===== src/rtl/fric_protocol_monitor.sv =====
// FRIC link protocol monitor: two byte-serial packet parsers (requests on
// fric_out, acknowledges on fric_in), outstanding-transaction tracking,
// saturating statistics counters and sticky protocol-error flags.

module fric_parser #(
    parameter int ADDR_BYTES = 2,
    parameter int DATA_BYTES = 2
) (
    input  logic                    clk,
    input  logic                    rst,
    input  logic [7:0]              i_byte,
    output logic                    o_done,
    output logic [3:0]              o_done_type,
    output logic                    o_bad_type,
    output logic                    o_pkt_valid,
    output logic [3:0]              o_pkt_type,
    output logic [3:0]              o_pkt_port,
    output logic [8*ADDR_BYTES-1:0] o_pkt_addr,
    output logic [8*DATA_BYTES-1:0] o_pkt_data
);
    localparam int AW = 8 * ADDR_BYTES;
    localparam int DW = 8 * DATA_BYTES;

    typedef enum logic [1:0] {S_IDLE, S_ADDR, S_DATA} state_t;

    state_t          r_state, w_state_nxt;
    logic [2:0]      r_cnt;
    logic [3:0]      r_type, r_port;
    logic [AW-1:0]   r_addr, w_addr_shift;
    logic [DW-1:0]   r_data, w_data_shift;
    logic            r_pkt_valid;
    logic [3:0]      r_pkt_type, r_pkt_port;
    logic [AW-1:0]   r_pkt_addr;
    logic [DW-1:0]   r_pkt_data;
    logic            w_hdr_legal, w_has_data, w_addr_last, w_data_last;
    logic            w_hdr_accept, w_done, w_bad_type;

    assign w_hdr_legal  = (i_byte[7:4] >= 4'd1) && (i_byte[7:4] <= 4'd4);
    assign w_has_data   = (r_type == 4'd1) || (r_type == 4'd3);
    assign w_addr_last  = (r_cnt == 3'(ADDR_BYTES - 1));
    assign w_data_last  = (r_cnt == 3'(DATA_BYTES - 1));
    assign w_addr_shift = (r_addr << 8) | AW'(i_byte);
    assign w_data_shift = (r_data << 8) | DW'(i_byte);

    // State register.
    // NOTE: sequential state uses <= so every flop samples pre-edge values; comb logic uses =.
    always_ff @(posedge clk) begin
        if (rst) r_state <= S_IDLE;
        else     r_state <= w_state_nxt;
    end

    // Next-state decode: header -> address phase -> optional data phase -> idle.
    always_comb begin
        // NOTE: default assignment first so no path leaves the signal unassigned (no latch).
        w_state_nxt = r_state;
        unique case (r_state)
            S_IDLE:  if (i_byte != 8'h00 && w_hdr_legal) w_state_nxt = S_ADDR;
            S_ADDR:  if (w_addr_last) w_state_nxt = w_has_data ? S_DATA : S_IDLE;
            S_DATA:  if (w_data_last) w_state_nxt = S_IDLE;
            default: w_state_nxt = S_IDLE;
        endcase
    end

    // Output decode: header accept, bad-type event, and packet completion.
    always_comb begin
        w_hdr_accept = 1'b0;
        w_bad_type   = 1'b0;
        w_done       = 1'b0;
        case (r_state)
            S_IDLE: if (i_byte != 8'h00) begin
                        w_hdr_accept = w_hdr_legal;
                        w_bad_type   = !w_hdr_legal;
                    end
            S_ADDR:  w_done = w_addr_last && !w_has_data;
            S_DATA:  w_done = w_data_last;
            default: ;
        endcase
    end

    // Working registers: latch header, shift in address and data bytes MSB first.
    always_ff @(posedge clk) begin
        if (rst) begin
            r_cnt  <= '0;
            r_type <= '0;
            r_port <= '0;
            r_addr <= '0;
            r_data <= '0;
        end else if (w_hdr_accept) begin
            r_type <= i_byte[7:4];
            r_port <= i_byte[3:0];
            r_addr <= '0;
            r_data <= '0;
            r_cnt  <= '0;
        end else if (r_state == S_ADDR) begin
            r_addr <= w_addr_shift;
            r_cnt  <= w_addr_last ? 3'd0 : r_cnt + 3'd1;
        end else if (r_state == S_DATA) begin
            r_data <= w_data_shift;
            r_cnt  <= r_cnt + 3'd1;
        end
    end

    // Completed-packet registers: one-cycle valid, fields hold until next completion.
    always_ff @(posedge clk) begin
        if (rst) begin
            r_pkt_valid <= 1'b0;
            r_pkt_type  <= '0;
            r_pkt_port  <= '0;
            r_pkt_addr  <= '0;
            r_pkt_data  <= '0;
        end else begin
            r_pkt_valid <= w_done;
            if (w_done) begin
                r_pkt_type <= r_type;
                r_pkt_port <= r_port;
                r_pkt_addr <= (r_state == S_ADDR) ? w_addr_shift : r_addr;
                r_pkt_data <= (r_state == S_DATA) ? w_data_shift : r_data;
            end
        end
    end

    assign o_done      = w_done;
    assign o_done_type = r_type;
    assign o_bad_type  = w_bad_type;
    assign o_pkt_valid = r_pkt_valid;
    assign o_pkt_type  = r_pkt_type;
    assign o_pkt_port  = r_pkt_port;
    assign o_pkt_addr  = r_pkt_addr;
    assign o_pkt_data  = r_pkt_data;
endmodule

module fric_protocol_monitor #(
    parameter int ADDR_BYTES = 2,
    parameter int DATA_BYTES = 2,
    parameter int CNT_W      = 16,
    parameter int MAX_OUT    = 4,
    parameter int OUT_W      = 3
) (
    input  logic                    clk,
    input  logic                    rst,
    input  logic                    clear,
    input  logic [7:0]              fric_out,
    input  logic [7:0]              fric_in,
    output logic                    o_pkt_valid,
    output logic [3:0]              o_pkt_type,
    output logic [3:0]              o_pkt_port,
    output logic [8*ADDR_BYTES-1:0] o_pkt_addr,
    output logic [8*DATA_BYTES-1:0] o_pkt_data,
    output logic                    i_pkt_valid,
    output logic [3:0]              i_pkt_type,
    output logic [3:0]              i_pkt_port,
    output logic [8*ADDR_BYTES-1:0] i_pkt_addr,
    output logic [8*DATA_BYTES-1:0] i_pkt_data,
    output logic [CNT_W-1:0]        wr_req_cnt,
    output logic [CNT_W-1:0]        rd_req_cnt,
    output logic [CNT_W-1:0]        wr_ack_cnt,
    output logic [CNT_W-1:0]        rd_ack_cnt,
    output logic [CNT_W-1:0]        err_cnt,
    output logic [OUT_W-1:0]        outstanding,
    output logic                    err_type,
    output logic                    err_dir,
    output logic                    err_orphan,
    output logic                    err_overflow
);
    localparam int AW = 8 * ADDR_BYTES;
    localparam int DW = 8 * DATA_BYTES;

    // Stream 0 is fric_out (requests), stream 1 is fric_in (acknowledges).
    logic [7:0]    w_byte  [2];
    logic          w_done  [2];
    logic          w_bad   [2];
    logic          w_valid [2];
    logic [3:0]    w_dtype [2];
    logic [3:0]    w_type  [2];
    logic [3:0]    w_port  [2];
    logic [AW-1:0] w_addr  [2];
    logic [DW-1:0] w_data  [2];

    assign w_byte[0] = fric_out;
    assign w_byte[1] = fric_in;

    for (genvar g = 0; g < 2; g++) begin : g_parser
        fric_parser #(.ADDR_BYTES(ADDR_BYTES), .DATA_BYTES(DATA_BYTES)) u_parser (
            .clk         (clk),
            .rst         (rst),
            .i_byte      (w_byte[g]),
            .o_done      (w_done[g]),
            .o_done_type (w_dtype[g]),
            .o_bad_type  (w_bad[g]),
            .o_pkt_valid (w_valid[g]),
            .o_pkt_type  (w_type[g]),
            .o_pkt_port  (w_port[g]),
            .o_pkt_addr  (w_addr[g]),
            .o_pkt_data  (w_data[g])
        );
    end

    assign o_pkt_valid = w_valid[0];
    assign o_pkt_type  = w_type[0];
    assign o_pkt_port  = w_port[0];
    assign o_pkt_addr  = w_addr[0];
    assign o_pkt_data  = w_data[0];
    assign i_pkt_valid = w_valid[1];
    assign i_pkt_type  = w_type[1];
    assign i_pkt_port  = w_port[1];
    assign i_pkt_addr  = w_addr[1];
    assign i_pkt_data  = w_data[1];

    logic [CNT_W-1:0] r_wr_req_cnt, r_rd_req_cnt, r_wr_ack_cnt, r_rd_ack_cnt, r_err_cnt;
    logic [OUT_W-1:0] r_out, w_out_nxt;
    logic             r_err_type, r_err_dir, r_err_orphan, r_err_overflow;
    logic             w_req, w_ack, w_ev_type, w_ev_dir, w_ev_orphan, w_ev_overflow, w_ev_any;

    // Only direction-correct completions count as transactions.
    assign w_req     = w_done[0] && (w_dtype[0] == 4'd1 || w_dtype[0] == 4'd2);
    assign w_ack     = w_done[1] && (w_dtype[1] == 4'd3 || w_dtype[1] == 4'd4);
    assign w_ev_type = w_bad[0] || w_bad[1];
    assign w_ev_dir  = (w_done[0] && !w_req) || (w_done[1] && !w_ack);
    assign w_ev_any  = w_ev_type || w_ev_dir || w_ev_orphan || w_ev_overflow;

    function automatic logic [CNT_W-1:0] sat_inc(input logic [CNT_W-1:0] v);
        return (&v) ? v : v + 1'b1;
    endfunction

    // Outstanding update: a simultaneous request and ack cancel out with no error.
    always_comb begin
        w_out_nxt     = r_out;
        w_ev_orphan   = 1'b0;
        w_ev_overflow = 1'b0;
        if (w_req && !w_ack) begin
            if (r_out == OUT_W'(MAX_OUT)) w_ev_overflow = 1'b1;
            else                          w_out_nxt = r_out + 1'b1;
        end else if (w_ack && !w_req) begin
            if (r_out == '0) w_ev_orphan = 1'b1;
            else             w_out_nxt = r_out - 1'b1;
        end
    end

    // Statistics and sticky flags; clear beats any same-cycle event.
    always_ff @(posedge clk) begin
        if (rst) begin
            r_out          <= '0;
            r_wr_req_cnt   <= '0;
            r_rd_req_cnt   <= '0;
            r_wr_ack_cnt   <= '0;
            r_rd_ack_cnt   <= '0;
            r_err_cnt      <= '0;
            r_err_type     <= 1'b0;
            r_err_dir      <= 1'b0;
            r_err_orphan   <= 1'b0;
            r_err_overflow <= 1'b0;
        end else begin
            r_out <= w_out_nxt;
            if (clear) begin
                r_wr_req_cnt   <= '0;
                r_rd_req_cnt   <= '0;
                r_wr_ack_cnt   <= '0;
                r_rd_ack_cnt   <= '0;
                r_err_cnt      <= '0;
                r_err_type     <= 1'b0;
                r_err_dir      <= 1'b0;
                r_err_orphan   <= 1'b0;
                r_err_overflow <= 1'b0;
            end else begin
                if (w_req && w_dtype[0] == 4'd1) r_wr_req_cnt <= sat_inc(r_wr_req_cnt);
                if (w_req && w_dtype[0] == 4'd2) r_rd_req_cnt <= sat_inc(r_rd_req_cnt);
                if (w_ack && w_dtype[1] == 4'd4) r_wr_ack_cnt <= sat_inc(r_wr_ack_cnt);
                if (w_ack && w_dtype[1] == 4'd3) r_rd_ack_cnt <= sat_inc(r_rd_ack_cnt);
                if (w_ev_any)      r_err_cnt      <= sat_inc(r_err_cnt);
                if (w_ev_type)     r_err_type     <= 1'b1;
                if (w_ev_dir)      r_err_dir      <= 1'b1;
                if (w_ev_orphan)   r_err_orphan   <= 1'b1;
                if (w_ev_overflow) r_err_overflow <= 1'b1;
            end
        end
    end

    assign outstanding  = r_out;
    assign wr_req_cnt   = r_wr_req_cnt;
    assign rd_req_cnt   = r_rd_req_cnt;
    assign wr_ack_cnt   = r_wr_ack_cnt;
    assign rd_ack_cnt   = r_rd_ack_cnt;
    assign err_cnt      = r_err_cnt;
    assign err_type     = r_err_type;
    assign err_dir      = r_err_dir;
    assign err_orphan   = r_err_orphan;
    assign err_overflow = r_err_overflow;
endmodule


===== config.mk =====
export PLATFORM = asap7
export DESIGN_NAME = fric_protocol_monitor
export DESIGN_NICKNAME = d
export VERILOG_FILES = /design/src/rtl/fric_protocol_monitor.sv
export SDC_FILE = /design/constraint.sdc
export NUM_CORES = 1
export LEC_CHECK = 0
export BUFFER_PORTS_ARGS = -buffer_cell BUFx2_ASAP7_75t_R
export CORE_UTILIZATION = 51
export CORNER = BC
export DETAILED_ROUTE_END_ITERATION = 12
export PLACE_DENSITY_LB_ADDON = 0.05
export SLEW_MARGIN = 20
export SYNTH_ARGS = -nofsm -noshare
export SYNTH_HDL_FRONTEND = slang
export SYNTH_SLANG_ARGS = --single-unit

===== constraint.sdc =====
# times in ps, capacitances in fF
create_clock -name clk -period 300 [get_ports clk]
set_input_delay 30 -clock clk [delete_from_list [all_inputs] [get_ports clk]]
set_output_delay 30 -clock clk [all_outputs]
set_load 3 [all_outputs]

==> results by group, run 1 <==
Status
  • Outcome: completed

Route
  • Residual DRC: 0
  • Drt wl/cell: ~2.0 µm
  • Iter 0 DRT Violations: 260
  • Via count: 11628
  • DRT antenna net count: 0
  • First-pass DRT Iterations: 4
  • Vias per inst: approximately 7.1
  • Total wire length: 3.34 mm

Critical path
  • Critical path depth: 9
  • R2R Path Start: g_parser[0].u_parser.r_state[1]
  • Crit. End Element: register
  • Critical Path RT: 366 ps
  • CP Buf/Inv Count: 3
  • Critical-path cell with the highest stage delay: DFFHQNx1
  • Kind of critical path: register to register
  • Crit path cell chain: BUFx3, INVx1, BUFx3, AND3x1, AND3x1, OAI21x1, OR3x1, XNOR2x2, AND2x2
  • Critical Path Start: g_parser[0].u_parser.r_state[1]
  • CP Data Arrival Time: around 340 ps
  • Reg2Reg Setup Slack: 26 ps
  • Reg-to-reg endpoint: wr_req_cnt[5]
  • Slowest cell delay on critical path: between 40 and 50 ps
  • Worst Setup EP: wr_req_cnt[5]
  • Worst reg-to-reg path cell count: 9
  • Crit path max-delay family: simple AND/OR/NAND/NOR gates
  • CP max FO: 14
  • Crit start category: register

Finish
  • Antenna diodes: 0
  • Area growth from synthesis to layout: 15.2%
  • Fill count: 1793
  • Register area: 75.5 µm²
  • Final Instance Area: between 150 and 200 µm²
  • Final nets: 1517
  • Multi-input logic area: 75.6 µm²
  • Share of cells above drive strength 1: 0.402

Timing
  • Crit share post-route: 0.912
  • Slew @ Worst Pin: approximately 150 ps
  • Post-route clock skew: ~5.0 ps
  • RSZ-0062 raised after global routing: false
  • TNS Setup: 0 ps
  • Count of final setup violators: 0
  • Final Max Tran Viols: 0
  • Count of endpoints failing hold in the final timing report: 0
  • Minimum clock period: 274 ps
  • FMAX: 3650 MHz
  • Worst hold margin: 6.12 ps
  • Slew HR: 0.517

Placement
  • Post-DP HPWL: 2.25 mm
  • GP Congestion: 0.556
  • Number of port buffers: roughly 190
  • Placed instance area: 180 µm²

CTS
  • Clk sinks: around 260
  • Max Root-Sink Buffers: 3
  • Post-CTS sizing: 0
  • CTS Root Buffer Type: BUFx4
  • H-tree level count: 1
  • Clk pin slew, worst setup/hold paths: 12 ps
  • TritonCTS clock tree: built
  • Worst-Skew Late Latency: 75 ps
  • Num CTS Buffers: 31

Yosys
  • Most frequent cell after synthesis: DFFHQNx1
  • Syn_nets: ~1300
  • Area contributors post-synth: DFFHQNx1, OA211x2, NAND2x1, INVx1, AND3x1
  • Flops & latches, synth: 259
  • FFs w/ async S/R, synth: 0
  • Post-synth top cells: DFFHQNx1, INVx1, NAND2x1
  • Top cell type's share of synthesized area: 0.457
  • Syn Area/Cell: 0.129 µm²
  • Cell area after synthesis: 165 µm²
  • Cells after Synth: 1277
  • Synth area leader: DFFHQNx1
  • Synth warn: 1
  • Ys flop type: DFFHQNx1
  • Synth cell types: 37
  • Sequential area share after synthesis: 0.457

Worst hold path
  • Hold/Removal Path Class: primary input to register
  • Hold path cells: 5

Power
  • NetSw: between 0.6 and 0.7 mW
  • Switching Fraction: 0.233
  • Comb power frac: 0.098
  • Power share of the clock group: 0.397
  • VDD IR max: 3.82 mV
  • PwrDens: 14300 nW/µm²
  • Sequential power share: 0.505
  • Lkg Pwr: 128 nW
  • Pint: 2.09 mW

Floorplan
  • CORE AREA: between 300 and 400 µm²
  • Num rows: between 60 and 70
  • Ports: 188
  • Area of the die: 400 µm²
  • Initial Util: 0.517
  • Die Span Y: 20.0 µm
  • Die X-Extent: ~20 µm

Global route
  • Gr usage total: 0.0974
  • Grt total ovfl: 0
  • First-pass GRT wire length: between 5 and 6 mm
  • Vias in the first global route: 10422
  • Largest net degree at the start of global routing: 58

Flow run
  • Maximum capacitance violations: 0
## how the worst min path moves through the flow
stage,startpoint,to,slack [ps]
final,fric_in[7],err_type,6
after global routing,fric_in[7],err_type,0.5
after CTS,fric_out[6],g_parser[0].u_parser.r_data[6],0.2
after detailed placement,err_type,err_type,37
after global placement,err_type,err_type,36
after floorplan,err_type,err_type,35
## timing repair
action                     CTS  global route
hold buffers                42             2
setup endpoints to repair    0             0
setup buffers                0             0
hold endpoints to repair    93             2
## registers in the layout, summed over array words and instances (netlist names)
| signal | count |
|---|---|
| err_cnt | 16 |
| err_dir | 1 |
| err_orphan | 1 |
| err_overflow | 1 |
| err_type | 1 |
| g_parser.u_parser.o_done_type | 8 |
| g_parser.u_parser.o_pkt_addr | 32 |
| g_parser.u_parser.o_pkt_data | 32 |
| g_parser.u_parser.o_pkt_port | 8 |
| g_parser.u_parser.o_pkt_type | 8 |
| g_parser.u_parser.o_pkt_valid | 2 |
| g_parser.u_parser.r_addr | 32 |
| g_parser.u_parser.r_cnt | 6 |
| g_parser.u_parser.r_data | 32 |
| g_parser.u_parser.r_port | 8 |
| g_parser.u_parser.r_state | 4 |
| outstanding | 3 |
| rd_ack_cnt | 16 |
| rd_req_cnt | 16 |
| wr_ack_cnt | 16 |
| wr_req_cnt | 16 |
## tightest hold or removal path, cell delays in order
cell and delay, ps:
BUFx2 10, BUFx2 15, AOI211x1 11, OA22x2 18, AOI21x1 7
## area by class of cell
cell class	instances	share of cell area
inverters	196	0.0452
clock buffers	51	0.0396
flip-flops and latches	259	0.397
repair buffers	259	0.102
multi-input cells	750	0.397
well taps	132	0.0202
## metrics by stage
stage	cells	setup WS, ps	utilization	power (mW)
finish	1647	26.3	0.596	2.73
CTS	1645	31.4	0.596	2.74
global placement	1552	29.4	0.563	1.67
floorplan	1277	33.8	-	1.63
detailed placement	1552	26.6	0.563	1.67
global route	1647	22.6	0.596	2.79
## power groups by stage
stage | registers, mW | clock network (mW) | logic, mW
2_1_floorplan | 1.41 | 0 | 0.215
3_3_place_gp | 1.42 | 0 | 0.252
3_5_place_dp | 1.42 | 0 | 0.252
4_1_cts | 1.38 | 1.09 | 0.266
5_1_grt | 1.38 | 1.14 | 0.279
6_report | 1.38 | 1.08 | 0.267
## cells by family (layout without fill, tap and decap cells)
| family | Yosys count | after routing | share of synthesized area |
|---|---|---|---|
| simple gates | 443 | 443 | 0.242 |
| compound gates | 279 | 279 | 0.187 |
| buf+inv | 268 | 506 | 0.0859 |
| flops | 259 | 259 | 0.457 |
| xor+xnor | 27 | 27 | 0.0264 |
| fa+ha+maj | 1 | 1 | 0.00123 |
## layer usage
metal  part of all wire  track usage  wire length (µm)  up-vias
M1                    -            -                 -     4657
M2                 0.44        0.251              1470     6227
M3                 0.43        0.176              1430      591
M4                0.098       0.0290               326      153
M5                0.033       0.0230               109        0
M6                    0            0                 0        0
M7                    0            0                 0        -
## cells in the final DEF (no fill, tap or decap), types with 3 or more instances in the layout
master,instances
AO221x1,3
NOR2x1,36
DFFHQNx1,259
OR5x1,10
AND2x2,79
INVx1,194
XOR2x2,4
BUFx4,3
OR4x1,32
BUFx4f,9
AO21x1,48
AOI21x1,30
OA21x2,43
NAND2x1,118
OA211x2,113
OR3x1,43
AND3x1,80
BUFx8,28
AND4x1,7
BUFx12,3
BUFx2,239
OAI21x1,35
OR2x2,32
XNOR2x2,21
BUFx3,27
Note: power is estimated with default switching activity, not from simulation.
==> inputs of run 2 (changes only) <==
==> constraint.sdc (replaced) <==
# times in ps, capacitances in fF
create_clock -name clk -period 240 [get_ports clk]
set_input_delay 24 -clock clk [delete_from_list [all_inputs] [get_ports clk]]
set_output_delay 24 -clock clk [all_outputs]
set_load 3 [all_outputs]
==> run 2 against run 1 <==
  * The run now ends with negative setup slack unresolved
  * Maximum frequency grew 12%
  * Non-clock buffer count grew 115
  * Via count grew 4.2%
  * Sequential power grew 25%
  * Worst setup slack lost 32 ps
  * Final cell count grew 6.9%
  * Total power grew 23%
  * Hold slack lost 1.4 ps
  * Sequential share of layout area shrank 2.0 points
  * Die area is the same
  * Clock skew grew 0.76 ps
  * First-iteration DRC count shrank 9.2%
  * Critical path type unchanged
  * Critical endpoint is now outstanding[2]
==> results by group, run 2 (same netlist as run 1, synthesis figures left out) <==
Global route
  • Largest net degree at the start of global routing: 47
  • Vias in the first global route: 11152
  • Grt total ovfl: 0
  • Gr usage total: 0.103
  • First-pass GRT wire length: about 5.5 mm

Finish
  • Final nets: 1633
  • Leading cell type in the layout, fill and taps excluded: DFFHQNx1
  • Finished Layout Cells: ~1800
  • Area growth from synthesis to layout: 21.5%
  • Most frequent cells in the layout: DFFHQNx1, BUFx2, INVx1
  • Share of cells above drive strength 1: 0.449
  • Antenna diodes: 0

Critical path
  • Worst reg-to-reg path cell count: 9
  • CP Buf/Inv Count: 1
  • Crit path max-delay family: simple AND/OR/NAND/NOR gates
  • Most frequent CP cell: XOR2x2
  • CP max FO: 4
  • CP Data Arrival Time: 309 ps
  • Reg-to-reg endpoint: outstanding[2]
  • Critical Path RT: 304 ps
  • Crit. End Element: register
  • Reg2Reg Setup Slack: -5 ps
  • Critical-path cell with the highest stage delay: DFFHQNx2
  • Slowest cell delay on critical path: 49 ps
  • R2R Path Start: g_parser[0].u_parser.r_state[1]
  • Kind of critical path: register to register
  • Crit start category: register
  • Crit path cell chain: XOR2x2, AND4x1, AND2x2, OA211x2, INVx2, FAx1, XOR2x2, AND3x1, OA21x2

Flow run
  • Maximum capacitance violations: 0

Route
  • Drt wl/cell: 1.99 µm
  • Total wire length: 3.50 mm
  • Via count: 12116
  • M4 routed WL: between 300 and 400 µm
  • Residual DRC: 0
  • Max layer used: M5
  • WL M2: 1.49 mm
  • DR WL M3: 1.60 mm
  • Vias per inst: 6.88
  • First-pass DRT Iterations: 4
  • Iter 0 DRT Violations: 236
  • DRT antenna net count: 0

CTS
  • H-tree level count: 1
  • CTS Root Buffer Type: BUFx4
  • Max Root-Sink Buffers: 3
  • Clk sinks: 259
  • Clk pin slew, worst setup/hold paths: about 12 ps
  • Worst-Skew Late Latency: 75 ps
  • Num CTS Buffers: 30
  • TritonCTS clock tree: built

Timing
  • Post-route clock skew: 5.78 ps
  • Final worst setup slack: -5.42 ps
  • Slew @ Worst Pin: around 110 ps
  • Crit share post-route: 1.02
  • Count of final setup violators: 5
  • RSZ-0062 raised after global routing: true
  • Final Max Tran Viols: 0
  • FMAX: between 4000 and 5000 MHz
  • Count of endpoints failing hold in the final timing report: 0
  • Minimum clock period: 245 ps
  • Slew HR: 0.662

Floorplan
  • Area of the die: between 400 and 500 µm²
  • Die X-Extent: 20.0 µm
  • Initial Util: 0.517
  • Ports: between 150 and 200
  • CORE AREA: 319 µm²
  • Die Span Y: 20.0 µm
  • Num rows: 66

Status
  • Failing checks: negative setup slack
  • Outcome: finished, violations left

Worst hold path
  • Hold endpoint: g_parser[0].u_parser.o_done_type[2]
  • Hold path cells: 4
  • Hold Crit Start: fric_out[6]
  • Hold/Removal Path Class: primary input to register

Placement
  • Number of port buffers: 187
  • Post-DP HPWL: ~2.4 mm
  • Placed insts: between 1500 and 2000
  • GP Congestion: 0.545

Power
  • Total chip power: 3.35 mW
  • Lkg Pwr: 144 nW
  • VDD IR max: 4.82 mV
  • PwrDens: 16700 nW/µm²
## run 2: metrics by stage
step,cell area (µm²),setup slack [ps],hold WS (ps),setup TNS (ps),util
6_report,201,-5.42,4.69,-11.1,0.629
5_1_grt,201,-12.0,0.0779,-73.3,0.629
4_1_cts,199,-7.46,0.478,-18.7,0.624
3_5_place_dp,189,-13.2,37.4,-201,0.592
3_3_place_gp,189,-10.2,36.5,-138,0.592
2_1_floorplan,166,-17.0,35.1,-179,-
## run 2: how the worst max path moves through the flow
stage | from | endpoint | slack (ps) | depth (start not counted)
global placement | g_parser[0].u_parser.r_state[0] | err_cnt[4] | -10 | 7
detailed placement | rd_ack_cnt[3] | rd_ack_cnt[7] | -13 | 7
finish | g_parser[0].u_parser.r_state[1] | outstanding[2] | -5 | 9
floorplan | rd_req_cnt[0] | rd_req_cnt[6] | -17 | 8
CTS | g_parser[0].u_parser.r_state[1] | outstanding[2] | -7 | 9
global route | g_parser[0].u_parser.r_state[1] | outstanding[2] | -12 | 9
## run 2: what timing repair did
item,4_1_cts,5_1_grt
endpoints found under the hold margin,125,7
gates resized for setup,1,5
setup buffers,2,7
pin swaps,7,20
endpoints found under the setup margin,22,48
hold buffers,42,7
cloned,2,0
## run 2: cell type report
type                    count  area [µm²]
multi-input cells         752        76.2
inverters                 196        8.63
repair buffers            374        29.7
well taps                 132        3.85
flip-flops and latches    259        75.6
clock buffers              48        6.87
fillers                  1801         119
## run 2: worst reg2reg max path: stages, from the launching register on
cell      delay, ps
DFFHQNx2         49
XOR2x2           30
AND4x1           30
AND2x2           17
OA211x2          22
INVx2             6
FAx1             16
XOR2x2           30
AND3x1           18
OA21x2           16
## run 2: power by group
| part | internal, mW | switching, mW | total, mW |
|---|---|---|---|
| clock network | 0.698 | 0.564 | 1.26 |
| logic | 0.175 | 0.195 | 0.370 |
| registers | 1.69 | 0.0241 | 1.72 |
## run 2: layer usage
layer  up-vias  GRT usage
M1        4890          -
M2        6505      0.261
M3         592      0.197
M4         129     0.0228
M5           0     0.0209
M6           0          0
M7           -          0
==> inputs of run 3 (changes only) <==
--- a/config.mk
+++ b/config.mk
@@ -13,4 +13,6 @@
 export SLEW_MARGIN = 20
 export SYNTH_ARGS = -nofsm -noshare
 export SYNTH_HDL_FRONTEND = slang
+export SYNTH_HIERARCHICAL = 1
+export SYNTH_MINIMUM_KEEP_SIZE = 0
 export SYNTH_SLANG_ARGS = --single-unit
==> run 3 against run 2 <==
  * The run still ends with negative setup slack unresolved
  * Hold slack improved by 0.74 ps
  * Final cell count increased by 3.6%
  * Area after synthesis increased by 3.9%
  * Clock skew increased by 0.90 ps
  * Total power increased by 2.3%
  * Via count increased by 3.0%
  * Clock-buffer cell count increased by 4
  * Non-clock buffer count increased by 4
  * Critical path type unchanged
  * Largest power group unchanged
==> results by group, run 3 <==
Critical path
  • Crit path max-delay family: compound AO/OA/AOI/OAI gates
  • Kind of critical path: register to register
  • CP Data Arrival Time: roughly 360 ps
  • CP Buf/Inv Count: 4
  • Critical Path Start: g_parser[0].u_parser/r_state[0]
  • Crit start category: register
  • Reg2Reg Setup Slack: -48 ps
  • Crit. End Element: register
  • R2R Path Start: g_parser[0].u_parser/r_state[0]
  • CP max FO: 12
  • Worst reg-to-reg path cell count: 14
  • Critical-path cell with the highest stage delay: DFFHQNx2
  • Slowest cell delay on critical path: 45 ps
  • Reg-to-reg endpoint: err_cnt[9]
  • Critical Path RT: 311 ps
  • Crit path cell chain: XNOR2x1, OR4x1, AO21x2, INVx5, BUFx6f, OA21x2, AO221x1, AO31x2, AO211x2, BUFx3, OAI21x1, BUFx6f, OR4x1, AO21x1

Timing
  • RSZ-0062 raised after global routing: true
  • Minimum clock period: 288 ps
  • Final Max Tran Viols: 0
  • Slew HR: 0.638
  • Slew @ Worst Pin: 116 ps
  • Crit share post-route: 1.20
  • Count of endpoints failing hold in the final timing report: 0
  • Worst hold margin: 5.43 ps
  • Final worst setup slack: -48.1 ps
  • Count of final setup violators: 71
  • FMAX: roughly 3500 MHz
  • Post-route clock skew: 6.68 ps

Yosys
  • Synth area leader: DFFHQNx1
  • Syn_nets: 1353
  • Post-synthesis simple-gate area fraction: 0.315
  • Compound-Gate Fraction of Synth Area: 0.128
  • Top cell type's share of synthesized area: 0.440
  • Post-synth top cells: DFFHQNx1, INVx1, NAND2x1
  • Area share of xor/xnor cells in the synthesized design: 0.0245
  • Area contributors post-synth: DFFHQNx1, NAND2x1, OA211x2, INVx1, AND2x2
  • Ys flop type: DFFHQNx1
  • Most frequent cell after synthesis: DFFHQNx1
  • Cells after Synth: 1333
  • Synth warn: 34
  • Adder-cell share of the synthesized area: 0.00119
  • Largest family of logic cells by synthesized area: simple AND/OR/NAND/NOR gates
  • Synth cell types: 35
  • Syn Area/Cell: around 0.13 µm²
  • Cell area after synthesis: between 150 and 200 µm²
  • Sequential area share after synthesis: 0.440
  • Flops & latches, synth: 259
  • FFs w/ async S/R, synth: 0

Placement
  • Number of port buffers: around 190
  • Post-DP HPWL: 2.46 mm
  • Placed instance area: 195 µm²
  • GP Congestion: about 0.56
  • Place WS: -56.8 ps

Power
  • VDD IR max: 4.90 mV
  • PwrDens: 16400 nW/µm²
  • Total chip power: 3.43 mW
  • Lkg Pwr: approximately 150 nW

Finish
  • Share of cells above drive strength 1: 0.423
  • Most frequent cells in the layout: DFFHQNx1, BUFx2, INVx1
  • Final nets: 1691
  • Area growth from synthesis to layout: 21.5%
  • Final Instance Area: 209 µm²
  • Antenna diodes: 0
  • Leading cell type in the layout, fill and taps excluded: DFFHQNx1

Global route
  • Largest net degree at the start of global routing: 52
  • First-pass GRT wire length: 5.54 mm
  • Vias in the first global route: roughly 12000
  • Grt total ovfl: 0
  • Gr usage total: 0.100
  • Most Used Layer, Global Route: M2
  • M4 Track Usage GR: 0.0305
  • GR Util M2: 0.251
  • M3 Use GR: 0.190

CTS
  • TritonCTS clock tree: built
  • Num CTS Buffers: 30
  • Clk pin slew, worst setup/hold paths: 13 ps
  • Clk sinks: 259
  • H-tree level count: 1
  • Worst-Skew Late Latency: approximately 75 ps
  • CTS Root Buffer Type: BUFx4
  • Max Root-Sink Buffers: 3

Route
  • First-pass DRT Iterations: 5
  • Total wire length: 3.52 mm
  • WL M2: 1.48 mm
  • M4 routed WL: 365 µm
  • Drt wl/cell: ~1.9 µm
  • Iter 0 DRT Violations: 170
  • Via count: 12483
  • Residual DRC: 0
  • DR WL M3: 1.57 mm
  • DRT antenna net count: 0
  • Vias per inst: 6.84

Floorplan
  • Ports: 188
  • Num rows: 67
  • Die Span Y: 20.4 µm
  • Initial Util: 0.519
  • Area of the die: a little over 400 µm²
  • CORE AREA: 331 µm²
  • Die X-Extent: 20.4 µm

Worst hold path
  • Hold path cells: 5
  • Hold Crit Start: clear
  • Hold/Removal Path Class: primary input to register
  • Hold endpoint: err_cnt[15]

Flow run
  • Maximum capacitance violations: 0

Status
  • Failing checks: negative setup slack
  • Outcome: finished, violations left
-- run 3: changes by cell type after synthesis, sizes merged, moves of 20 or more --
cell / before / now
OA211: 113 / 79
OR3: 44 / 67
NOR3: 3 / 37
AND2: 79 / 99
OR4: 32 / 59
-- run 3: report_power, final --
group / internal (mW) / switching (mW) / total [mW] / leakage [nW]
sequential: 1.68 / 0.0186 / 1.70 / 42.7
combinational: 0.155 / 0.186 / 0.342 / 96.8
clock: 0.806 / 0.582 / 1.39 / 6.58
-- run 3: worst register-to-register path, stage delays in order, from the launching register on --
cell and delay, ps:
DFFHQNx2 45, XNOR2x1 19, OR4x1 24, AO21x2 23
INVx5 8, BUFx6f 13, OA21x2 15, AO221x1 15
AO31x2 20, AO211x2 18, BUFx3 14, OAI21x1 8
BUFx6f 17, OR4x1 28, AO21x1 15
-- run 3: cell type report --
cell class	count	area [µm²]
Multi-Input combinational cell	796	81.8
Fill cell	1883	123
Inverter	206	9.21
Tap cell	134	3.91
Timing Repair Buffer	378	30.3
Clock buffer	52	7.81
Sequential cell	259	75.6
-- run 3: cell families after synthesis --
logic type	after synthesis
xor+xnor	26
buf+inv	278
simple gates	570
compound gates	199
fa+ha+maj	1
flops	259
-- run 3: timing repair --
item	CTS	global route
hold buffers	44	0
setup endpoints to repair	72	78
gates resized for setup	10	6
pin swaps	38	19
endpoints found under the hold margin	87	0
setup buffers	17	7
-- run 3: how the worst max path moves through the flow --
stage                      to  cells after the start  slack [ps]
3_3_place_gp   rd_req_cnt[13]                     11         -55
4_1_cts            err_cnt[9]                     14         -47
6_report           err_cnt[9]                     14         -48
2_1_floorplan  rd_req_cnt[13]                     14         -81
3_5_place_dp   rd_req_cnt[13]                     11         -57
5_1_grt            err_cnt[9]                     14         -55
-- run 3: per-stage QoR --
stage	std cells	utilization	setup TNS, ps
global route	1825	0.630	-2051
floorplan	1333	-	-3200
CTS	1820	0.628	-1459
finish	1825	0.630	-1563
detailed placement	1708	0.589	-2013
global placement	1708	0.589	-1897
-- run 3: routing by layer --
| layer | up-vias | part of all wire |
|---|---|---|
| M1 | 5078 | - |
| M2 | 6644 | 0.42 |
| M3 | 632 | 0.45 |
| M4 | 129 | 0.10 |
| M5 | 0 | 0.029 |
| M6 | 0 | 0 |
| M7 | - | 0 |
